[src/rtl/mem_arb_pkg.sv]
// Shared types and constants for the two-port memory arbiter.
// Optional ack timeout is enabled with MEM_ARB_TIMEOUT_EN (see mem_arbiter).
package mem_arb_pkg;

    typedef enum logic [1:0] {
        IDLE   = 2'd0,
        BUSY_I = 2'd1,
        BUSY_D = 2'd2,
        RESP   = 2'd3
    } mem_arb_state_t;

    localparam logic PORT_I = 1'b0;
    localparam logic PORT_D = 1'b1;

    // Default bus widths, matching the core's AddrBus/DataBus.
    localparam int ADDR_BUS_W = 64;
    localparam int DATA_BUS_W = 64;

    // dcache wins unless both ports want the bus and dcache had the last turn.
    function automatic logic pick_dcache(input logic icache_valid,
                                         input logic dcache_valid,
                                         input logic last_d);
        return dcache_valid && !(icache_valid && last_d);
    endfunction

endpackage

[src/rtl/mem_arb_grant.sv]
// Combinational priority / round-robin picker between the icache and dcache ports.
module mem_arb_grant
    import mem_arb_pkg::*;
(
    input  logic icache_valid,
    input  logic dcache_valid,
    input  logic last_d,
    output logic grant,
    output logic port
);

    assign grant = icache_valid | dcache_valid;
    assign port  = pick_dcache(icache_valid, dcache_valid, last_d) ? PORT_D : PORT_I;

endmodule

[src/rtl/mem_arbiter.sv]
// Serialises icache and dcache requests onto one req/ack memory bus.
// Define MEM_ARB_TIMEOUT_EN to abort stalled transactions after TIMEOUT_CYCLES and raise mem_err_o.
//
//   state  | meaning
//   IDLE   | waiting for a request, arbitrates and launches mem_req_o
//   BUSY_I | icache transaction outstanding on the memory bus
//   BUSY_D | dcache transaction outstanding on the memory bus
//   RESP   | one-cycle completion pulse to the granted port, requests ignored
module mem_arbiter
    import mem_arb_pkg::*;
#(
    parameter int ADDR_W         = ADDR_BUS_W,
    parameter int DATA_W         = DATA_BUS_W,
    parameter int TIMEOUT_CYCLES = 256
) (
    input  logic              clk,
    input  logic              rst,

    input  logic              icache_req_valid_i,
    input  logic [ADDR_W-1:0] icache_addr_i,
    input  logic              icache_data_wen_i,
    input  logic [DATA_W-1:0] icache_data_i,
    output logic              icache_data_valid_o,
    output logic [DATA_W-1:0] icache_data_o,

    input  logic              dcache_req_valid_i,
    input  logic [ADDR_W-1:0] dcache_addr_i,
    input  logic              dcache_data_wen_i,
    input  logic [DATA_W-1:0] dcache_data_i,
    output logic              dcache_data_valid_o,
    output logic [DATA_W-1:0] dcache_data_o,

    output logic              mem_req_o,
    output logic [ADDR_W-1:0] mem_addr_o,
    output logic              mem_wen_o,
    output logic [DATA_W-1:0] mem_wdata_o,
    input  logic              mem_ack_i,
    input  logic [DATA_W-1:0] mem_rdata_i,
    output logic              mem_err_o
);

    if (TIMEOUT_CYCLES < 1) begin : g_bad_timeout
        $error("mem_arbiter: TIMEOUT_CYCLES must be at least 1");
    end

    mem_arb_state_t    state;
    logic              last_d;
    logic              grant;
    logic              grant_port;
    logic              rsp_fire;
    logic [DATA_W-1:0] rsp_data;

    mem_arb_grant u_grant (
        .icache_valid (icache_req_valid_i),
        .dcache_valid (dcache_req_valid_i),
        .last_d       (last_d),
        .grant        (grant),
        .port         (grant_port)
    );

`ifdef MEM_ARB_TIMEOUT_EN
    localparam int CNT_W = $clog2(TIMEOUT_CYCLES) + 1;
    localparam logic [CNT_W-1:0] CNT_LIMIT = CNT_W'(TIMEOUT_CYCLES - 1);

    logic [CNT_W-1:0] busy_cnt;
    logic             timeout_hit;
`else
    assign mem_err_o = 1'b0;
`endif

    // A real ack always beats a timeout landing on the same cycle.
    always_comb begin
        rsp_fire = mem_ack_i;
        rsp_data = mem_rdata_i;
`ifdef MEM_ARB_TIMEOUT_EN
        timeout_hit = !mem_ack_i && (busy_cnt == CNT_LIMIT);
        if (timeout_hit) begin
            rsp_fire = 1'b1;
            rsp_data = '0;
        end
`endif
    end

    always_ff @(posedge clk or posedge rst) begin
        if (rst) begin
            state               <= IDLE;
            last_d              <= 1'b0;
            mem_req_o           <= 1'b0;
            mem_addr_o          <= '0;
            mem_wen_o           <= 1'b0;
            mem_wdata_o         <= '0;
            icache_data_valid_o <= 1'b0;
            icache_data_o       <= '0;
            dcache_data_valid_o <= 1'b0;
            dcache_data_o       <= '0;
`ifdef MEM_ARB_TIMEOUT_EN
            busy_cnt            <= '0;
            mem_err_o           <= 1'b0;
`endif
        end else begin
            icache_data_valid_o <= 1'b0;
            dcache_data_valid_o <= 1'b0;

            case (state)
                IDLE: begin
                    if (grant) begin
                        mem_req_o <= 1'b1;
                        last_d    <= (grant_port == PORT_D);
`ifdef MEM_ARB_TIMEOUT_EN
                        busy_cnt  <= '0;
`endif
                        if (grant_port == PORT_D) begin
                            mem_addr_o  <= dcache_addr_i;
                            mem_wen_o   <= dcache_data_wen_i;
                            mem_wdata_o <= dcache_data_i;
                            state       <= BUSY_D;
                        end else begin
                            mem_addr_o  <= icache_addr_i;
                            mem_wen_o   <= icache_data_wen_i;
                            mem_wdata_o <= icache_data_i;
                            state       <= BUSY_I;
                        end
                    end
                end

                BUSY_I, BUSY_D: begin
                    if (rsp_fire) begin
                        mem_req_o <= 1'b0;
                        state     <= RESP;
                        if (state == BUSY_I) begin
                            icache_data_o       <= rsp_data;
                            icache_data_valid_o <= 1'b1;
                        end else begin
                            dcache_data_o       <= rsp_data;
                            dcache_data_valid_o <= 1'b1;
                        end
`ifdef MEM_ARB_TIMEOUT_EN
                        if (timeout_hit) begin
                            mem_err_o <= 1'b1;
                        end
`endif
                    end
`ifdef MEM_ARB_TIMEOUT_EN
                    else begin
                        busy_cnt <= busy_cnt + 1'b1;
                    end
`endif
                end

                // Requests are deliberately not sampled here so the core can drop them.
                RESP: begin
                    state <= IDLE;
                end

                default: begin
                    state <= IDLE;
                end
            endcase
        end
    end

endmodule

[config.mk]
export PLATFORM = ihp-sg13g2
export DESIGN_NAME = mem_arbiter
export DESIGN_NICKNAME = d
export VERILOG_FILES = /design/src/rtl/mem_arb_pkg.sv /design/src/rtl/mem_arb_grant.sv /design/src/rtl/mem_arbiter.sv
export SDC_FILE = /design/constraint.sdc
export NUM_CORES = 1
export LEC_CHECK = 0
export BUFFER_PORTS_ARGS = -buffer_cell sg13g2_buf_2
export CORE_AREA = 22 22 315 318
export CTS_CLUSTER_DIAMETER = 30
export DETAILED_ROUTE_END_ITERATION = 16
export DIE_AREA = 0 0 337 340
export PLACE_DENSITY = 0.58
export SETUP_SLACK_MARGIN = 0.3
export SYNTH_ARGS = -nofsm -noshare
export SYNTH_HDL_FRONTEND = slang
export SYNTH_HIERARCHICAL = 1
export SYNTH_SLANG_ARGS = --single-unit
[constraint.sdc]
create_clock -name clk -period 6.65 [get_ports clk]
set_clock_uncertainty 0.05 [all_clocks]
set_input_delay 1.33 -clock clk [delete_from_list [all_inputs] [get_ports clk]]
set_output_delay 1.33 -clock clk [all_outputs]
set_load 0.005 [all_outputs]
==> Word level (Yosys, flattened, before mapping) <==
Index checks and enable logic that the tools add are counted.
{ "totals": {"reg_bits": 263, "input_bits": 327, "output_inout_bits": 261, "word_cells": 45} }
{ "classes": {"eq_ne": 5, "n_mux": 17, "bitwise": 2, "reduce_logical": 11} }
{ "op_table": {"columns": ["cell", "n"], "rows": [
  ["$mux W64", 2],
  ["$mux W1", 10],
  ["$reduce_and A3 Y1", 3],
  ["$mux W2", 3],
  ["$pmux W2 S3", 1],
  ["$eq A2 B2 Y1 const B", 2],
  ["$ne A2 B2 Y1 const B", 2],
  ["$reduce_and A2 Y1", 2],
  ["$eq A2 B1 Y1 const B", 1],
  ["$logic_and A1 B1 Y1", 2],
  ["$logic_not A2 Y1", 1],
  ["$pmux W1 S2", 1],
  ["$reduce_bool A2 Y1", 1],
  ["$reduce_or A2 Y1", 1],
  ["$logic_not A1 Y1", 1],
  ["$not A1 Y1", 1],
  ["$or A1 B1 Y1", 1]
]} }

==> Logic depth before layout (Yosys ltp) <==
Gate-level depths: netlist of the first run.
{ "logic_depth": {"depth_word": 7, "depth_mapped": 8, "depth_no_buf": 5} }

==> Cells and area by module <==
The synthesis of the first run kept the hierarchy.
{ "by_module_without_submodules": {"columns": ["mod", "instances", "cells_each", "area_each_um2", "seq_area_each_um2"], "rows": [
  ["mem_arbiter", 1, 717, 21174.0, 12884.1],
  ["mem_arb_grant", 1, 3, 23.6, 0.0]
]} }

==> Worst setup path after synthesis of the first run <==
No wires, ideal clock.
{ "synth_path": {"path_type": "input -> register", "from": "input port dcache_req_valid_i", "to": "register mem_addr_o[39]", "setup_ps": 122, "arrival_ps": 1984, "required_time_ps": 6478, "path_slack_ps": 4494, "path_stages": 7, "path_buffers": 3, "cell_sequence": "inv_1 > a21oi_1 > buf_2 > buf_8 > buf_4 > mux2_1 > mux2_1"} }
{ "synth_between": {"elab_chain_cells": 3, "word_cells_on_any_way": 5, "classes_between": "2 x mux; 1 x bitwise; 2 x reduce/logical"} }
{ "synth_lines": {"columns": ["element", "line_no", "source"], "rows": [
  ["from (decl)", "mem_arbiter.sv:26", "input logic dcache_req_valid_i,"],
  ["$logic_and A1 B1 Y1", "mem_arb_pkg.sv:23", "return dcache_valid && !(icache_valid && last_d);"],
  ["$mux W1", "mem_arb_grant.sv:13", "assign port = pick_dcache(icache_valid, dcache_valid, last_d) ? PORT_D : PORT_I;"],
  ["net grant_port", "mem_arbiter.sv:49", "logic grant_port;"],
  ["$mux W64", "mem_arbiter.sv:112", "if (grant_port == PORT_D) begin"],
  ["to (signal assigned)", "mem_arbiter.sv:113", "mem_addr_o <= dcache_addr_i;"],
  ["to (signal assigned)", "mem_arbiter.sv:118", "mem_addr_o <= icache_addr_i;"],
  ["to (decl)", "mem_arbiter.sv:34", "output logic [ADDR_W-1:0] mem_addr_o,"]
]} }
The timed path passes the listed nets, and every way through them passes these cells.
A chain may end at the register's enable or synchronous reset.

==> Final worst setup path of the first run <==
{ "layout_path": {"from": "input port dcache_req_valid_i", "to": "register mem_wdata_o[3]"} }
{ "layout_between": {"elab_chain_cells": 3, "word_cells_on_any_way": 5, "classes_between": "2 x mux; 1 x bitwise; 2 x reduce/logical"} }
{ "layout_lines": {"columns": ["element", "line_no", "source"], "rows": [
  ["$logic_and A1 B1 Y1", "mem_arb_pkg.sv:23", null],
  ["$mux W1", "mem_arb_grant.sv:13", null],
  ["net grant_port", "mem_arbiter.sv:49", null],
  ["$mux W64", "mem_arbiter.sv:112", null],
  ["to (signal assigned)", "mem_arbiter.sv:115", "mem_wdata_o <= dcache_data_i;"],
  ["to (signal assigned)", "mem_arbiter.sv:120", "mem_wdata_o <= icache_data_i;"],
  ["to (decl)", "mem_arbiter.sv:36", "output logic [DATA_W-1:0] mem_wdata_o,"]
]} }
The timed path passes the listed nets, and every way through them passes these cells.

==> metrics.txt, run 1 <==
WS Path Type input pin to register; hold_buf cts 0; pins over their fanout limit 1; Sw Ratio 21.2%; Internal Power 6660 µW; Main synth FF type dfrbpq_1; initial antenna violation count 0; sequential-to-total area share from yosys stat 60.8%; Core Area 86300 µm²; diode count 0; simple-gate portion of the synthesized area 0.265%; Worst-Margin Slew 368 ps; vias post-DR 8211; first-pass GRT wire length 83800 µm; r2r setup slk 4550 ps; Clock power frac 36.4%; Hold Path Origin mem_addr_o[20]; Startpoint Class input pin; status finished with violations; post-route ant nets 0; top-count cell post-synth mux2_1; #FFs+latches synth 263; register area 12900 µm²; RR Endpoint mem_wdata_o[3]; TNS Setup 0 ps; Ys Warns 4; Leakage 3.76 µW; R2R cell count 8; # IOs 588; DRC violation total after the first TritonRoute iteration 303; Post-Syn Area per Cell 29.4 µm²; drt pass-1 iters 4; Metal2 WL 28500 µm; Clock Tree Buf Depth 3; RSZ-0062 raised after global routing false; Skew-Pair Late Insertion Delay 310 ps; worst path required time 6790 ps; fmax 333 MHz; Net Switching 1800 µW; # resized after CTS 0; max_cap viols 0; clock tree sinks 263; Compound-Gate Fraction of Synth Area 0.342%; Mapped Cells 720; Logic pwr share 21.6%; vias in the first global route 9758; # H-tree levels 4; GP Congestion 0.650; largest net degree at the start of global routing 17; Reg power frac 42.0%; Initial Utilization 24.6%; clk root buf buf_16; GR Overflow Total 0; Layout area overhead 47.0%; PwrDens 271 nW/µm²; placed inst area 26100 µm²; # DRC 0; Routed WL 60500 µm; period utilisation layout 45.1%; most common library cells after synthesis 387 x mux2_1, 263 x dfrbpq_1, 16 x buf_4, 13 x buf_8, 11 x buf_16; TritonCTS clock tree done; routed wl Metal3 31900 µm; Fillers 5242; Final Instance Area 31200 µm²; worst setup path endpoint mem_wdata_o[3]; worst-path maximum fanout 8; I/O Buffers 586; largest cells by area after synthesis dfrbpq_1 61%, mux2_1 33%, buf_16 2.4%; area of the multi-input gates 7150 µm²; xor/xnor share of the synthesized area 0%; Synth area leader dfrbpq_1; Post-CTS Repair Setup Buffers 0; share of cells above drive strength 1 48.1%; Hold Fails Final Rpt 0; Worst Hold Class register to register; synthesized area 21200 µm²; WP data arrival 3140 ps; failing checks max-fanout violations; post-synthesis net count 1047; Die H 340 µm; max-slew violation count 0; # rows 78; die area 115000 µm²; All-Layer GR Usage 6.73%; nets@finish 1781; largest family of logic cells by synthesized area multiplexers; Worst-path clk slew 20 ps; reg2reg start last_d; Final HPWL DP 50200 µm; Setup Viol. Count Final 0; worst rel slew slack 85.3%; Tot Pwr 8460 µW; tapcell count 0; Metal4 Wirelength 92 µm; Worst Setup SP dcache_req_valid_i; Die Wd 337 µm; worst-case vdd ir drop 2630 µV; CP endpoint kind register; post-layout minimum cycle time 3000 ps; Via-to-Cell Ratio 5.44; TritonCTS Buffers 95; top-area cell type share of the netlist area 60.8%; per-cell routed wire length 40.0 µm; mux share of post-synthesis cell area 33.1%; Distinct cells, synth 15
## worst min-delay path by stage
stage,depth (start not counted),slack [ps],end
2_1_floorplan,2,240,mem_req_o
3_3_place_gp,1,260,dcache_data_o[60]
3_5_place_dp,1,260,mem_addr_o[19]
4_1_cts,1,270,mem_addr_o[5]
5_1_grt,1,270,mem_addr_o[25]
6_report,1,260,mem_addr_o[20]
## cell usage in the layout (no fill, tap or decap)
| cell | synthesis | routed |
|---|---|---|
| buf_2 | 8 | 586 |
| dfrbpq_1 | 263 | 263 |
| buf_8 | 13 | 12 |
| buf_1 | 1 | 100 |
| inv_1 | 7 | 21 |
| or2_1 | 1 | 1 |
| tielo | 1 | 1 |
| a21oi_1 | 4 | 4 |
| nor2_2 | 1 | 1 |
| buf_16 | 11 | 98 |
| o21ai_1 | 4 | 4 |
| inv_4 | 0 | 9 |
| inv_2 | 0 | 20 |
| nand3b_1 | 2 | 2 |
| mux2_1 | 387 | 387 |
| nand2_2 | 1 | 1 |
## power groups by stage
stage | clock (µW) | combinational [µW] | sequential, µW
floorplan | 0 | 1060 | 3530
global placement | 0 | 1840 | 3570
detailed placement | 0 | 1850 | 3570
CTS | 3100 | 1860 | 3570
global route | 3180 | 1970 | 3620
finish | 3080 | 1830 | 3560
## flip-flops by register name, indices dropped and copies added (netlist names)
signal	flops
dcache_data_valid_o	1
state	2
icache_data_valid_o	1
icache_data_o	64
mem_addr_o	64
last_d	1
mem_wen_o	1
dcache_data_o	64
mem_req_o	1
mem_wdata_o	64
## worst max-delay path: stages
cell,delay [ps]
buf_2,60
inv_1,30
a21oi_1,160
buf_1,220
buf_1,280
buf_1,220
buf_1,240
buf_1,260
mux2_1,210
mux2_1,110
## per-stage QoR
stage / cells / util (%) / setup WS, ps / hold slack, ps
final: 1510 / 36.1 / 3650 / 262
after global routing: 1510 / 36.1 / 3480 / 271
after CTS: 1510 / 36.1 / 3630 / 265
after detailed placement: 1357 / 30.3 / 3280 / 259
after global placement: 1357 / 30.3 / 3320 / 259
after floorplan: 720 / - / 620 / 245
## logic make-up (layout without fill, tap and decap cells)
kind of cell	count (synthesis)	in the layout
mux	387	387
flops	263	263
buf+inv	56	846
compound gates	8	8
simple gates	5	5
other cells	1	1
## routing by layer
metal	up-vias	GRT usage [%]	share of wire [%]
Metal1	4331	-	-
Metal5	-	0	0
Metal3	16	12.7	53
Metal2	3864	14.3	47
Metal4	0	0	0.15
## area by class of cell
class	instances	share of cell area, %
clock buffer	110	15.2
clock inverter	43	1.02
inverter	7	0.122
multi-input combinational	400	22.9
sequential	263	41.3
tie	1	0.0233
timing repair buffer	686	19.4
Note: power is estimated with default switching activity, not from simulation.
==> run 2, diff against run 1 <==
clock period = 2.98 ns   (was 6.65 ns; I/O delays follow)
==> run 2 against run 1 <==
  * Die area is the same
  * Core utilization up 0.15 points
  * Sequential power up 120%
  * Critical path type unchanged
  * The run still ends with max-fanout violations unresolved
  * Highest routed layer unchanged
  * Combinational power up 130%
==> metrics.txt, run 2 (same netlist as run 1, synthesis figures left out) <==
status finished with violations; failing checks max-fanout violations; Hold Fails Final Rpt 0; # rows 78; Metal4 Wirelength 214 µm; Via-to-Cell Ratio 5.47; vias post-DR 8283; first-pass GRT wire length 83300 µm; R2R cell count 6; Core Area 86300 µm²; worst-case vdd ir drop 6460 µV; TNS Setup 0 ps; GR Overflow Total 0; tapcell count 0; Worst-path clk slew 20 ps; post-layout minimum cycle time 1770 ps; hold worst-path end mem_addr_o[21]; period utilisation layout 59.4%; worst-path maximum fanout 8; r2r setup slk 1480 ps; die area 115000 µm²; CP endpoint kind register; top sig layer Metal4; Top delay family on crit path buffers and inverters; Layout area overhead 47.7%; share of cells above drive strength 1 48.4%; Routed WL 60500 µm; Hold Path Origin mem_addr_o[21]; # H-tree levels 4; RSZ-0062 raised after global routing false; Die Wd 337 µm; # resized after CTS 0; commonest non-fill, non-tap cell in the layout buf_2; max_cap viols 0; nets@finish 1785; most used cell, CP buf_1; reg2reg start state[0]; Leakage 3.76 µW; Worst Hold Depth 1; max-slew violation count 0; Worst Path Buf+Inv 4; WP data arrival 1900 ps; crit-path max cell delay 250 ps; TritonCTS clock tree done; routed wl Metal3 31000 µm; # DRC 0; Worst Hold Class register to register; largest net degree at the start of global routing 17; commonest cells after routing, fill and taps aside 594 x buf_2, 387 x mux2_1, 263 x dfrbpq_1; TritonCTS Buffers 92; worst path cell trace buf_2 -> or2_1 -> nand2_2 -> buf_1 -> buf_1 -> buf_1 -> mux2_1; Initial Utilization 24.6%; GP Congestion 0.659; per-cell routed wire length 40.0 µm; Die H 340 µm; WS Path Type input pin to register; # IOs 588; Startpoint Class input pin; post-route ant nets 0; All-Layer GR Usage 6.68%; Setup Viol. Count Final 0; drt pass-1 iters 4; I/O Buffers 586; clk root buf buf_16; diode count 0; Metal2 WL 29200 µm; Final HPWL DP 50300 µm; Placed Cells 1364; initial antenna violation count 0; Post-CTS Repair Setup Buffers 0; Crit-path slowest cell buf_1; vias in the first global route 9715; DRC violation total after the first TritonRoute iteration 271; pins over their fanout limit 1; PwrDens 605 nW/µm²; fmax 565 MHz; Worst-Margin Slew 390 ps; hold_buf cts 0; Skew-Pair Late Insertion Delay 310 ps; clock tree sinks 263; final std cells w/o fill 1513; RR Endpoint mem_wdata_o[18]; Clock Tree Buf Depth 3; worst path required time 3120 ps; worst rel slew slack 84.4%
[run 2: changes by cell type in the layout (fill, tap and decap cells not counted), sizes merged]
cell	delta
buf	+10
inv	-7
[run 2: through the flow]
| step | setup WS (ps) | hold slack (ps) | total power, µW | utilization [%] | area (µm²) |
|---|---|---|---|---|---|
| after global placement | 911 | 258 | 12100 | 30.4 | 26200 |
| after CTS | 1220 | 265 | 19100 | 36.3 | 31300 |
| after detailed placement | 887 | 259 | 12100 | 30.4 | 26200 |
| final | 1210 | 262 | 18900 | 36.3 | 31300 |
| after global routing | 1120 | 268 | 19700 | 36.3 | 31300 |
| after floorplan | 972 | 245 | 10200 | - | 21200 |
[run 2: worst max path at each step]
stage	to	slack, ps	from	depth (start not counted)
finish	mem_wdata_o[18]	1210	icache_req_valid_i	7
global route	mem_wdata_o[31]	1120	icache_req_valid_i	7
CTS	mem_wdata_o[18]	1220	icache_req_valid_i	7
detailed placement	mem_wen_o	890	icache_req_valid_i	7
global placement	mem_addr_o[49]	910	icache_req_valid_i	7
floorplan	dcache_data_o[0]	970	rst	1
[run 2: final cells by class]
class | instances | area (µm²)
Clock buffer | 113 | 4820
Timing Repair Buffer | 693 | 6140
Multi-Input combinational cell | 400 | 7150
Sequential cell | 263 | 12900
Inverter | 7 | 43.5
Tie cell | 1 | 7.26
Clock inverter | 36 | 252
Fill cell | 5197 | 55000
[run 2: routing by layer]
layer   track usage (%)  vias to the layer above
Metal3             12.2                       29
Metal4           0.0369                        0
Metal2             14.7                     3902
Metal1                -                     4352
Metal5                0                        -
[run 2: power by group]
group	switching [µW]	total, µW	internal [µW]
Sequential	646	7890	7250
Clock	1710	6910	5200
Combinational	1620	4130	2510
Total	3980	18900	15000
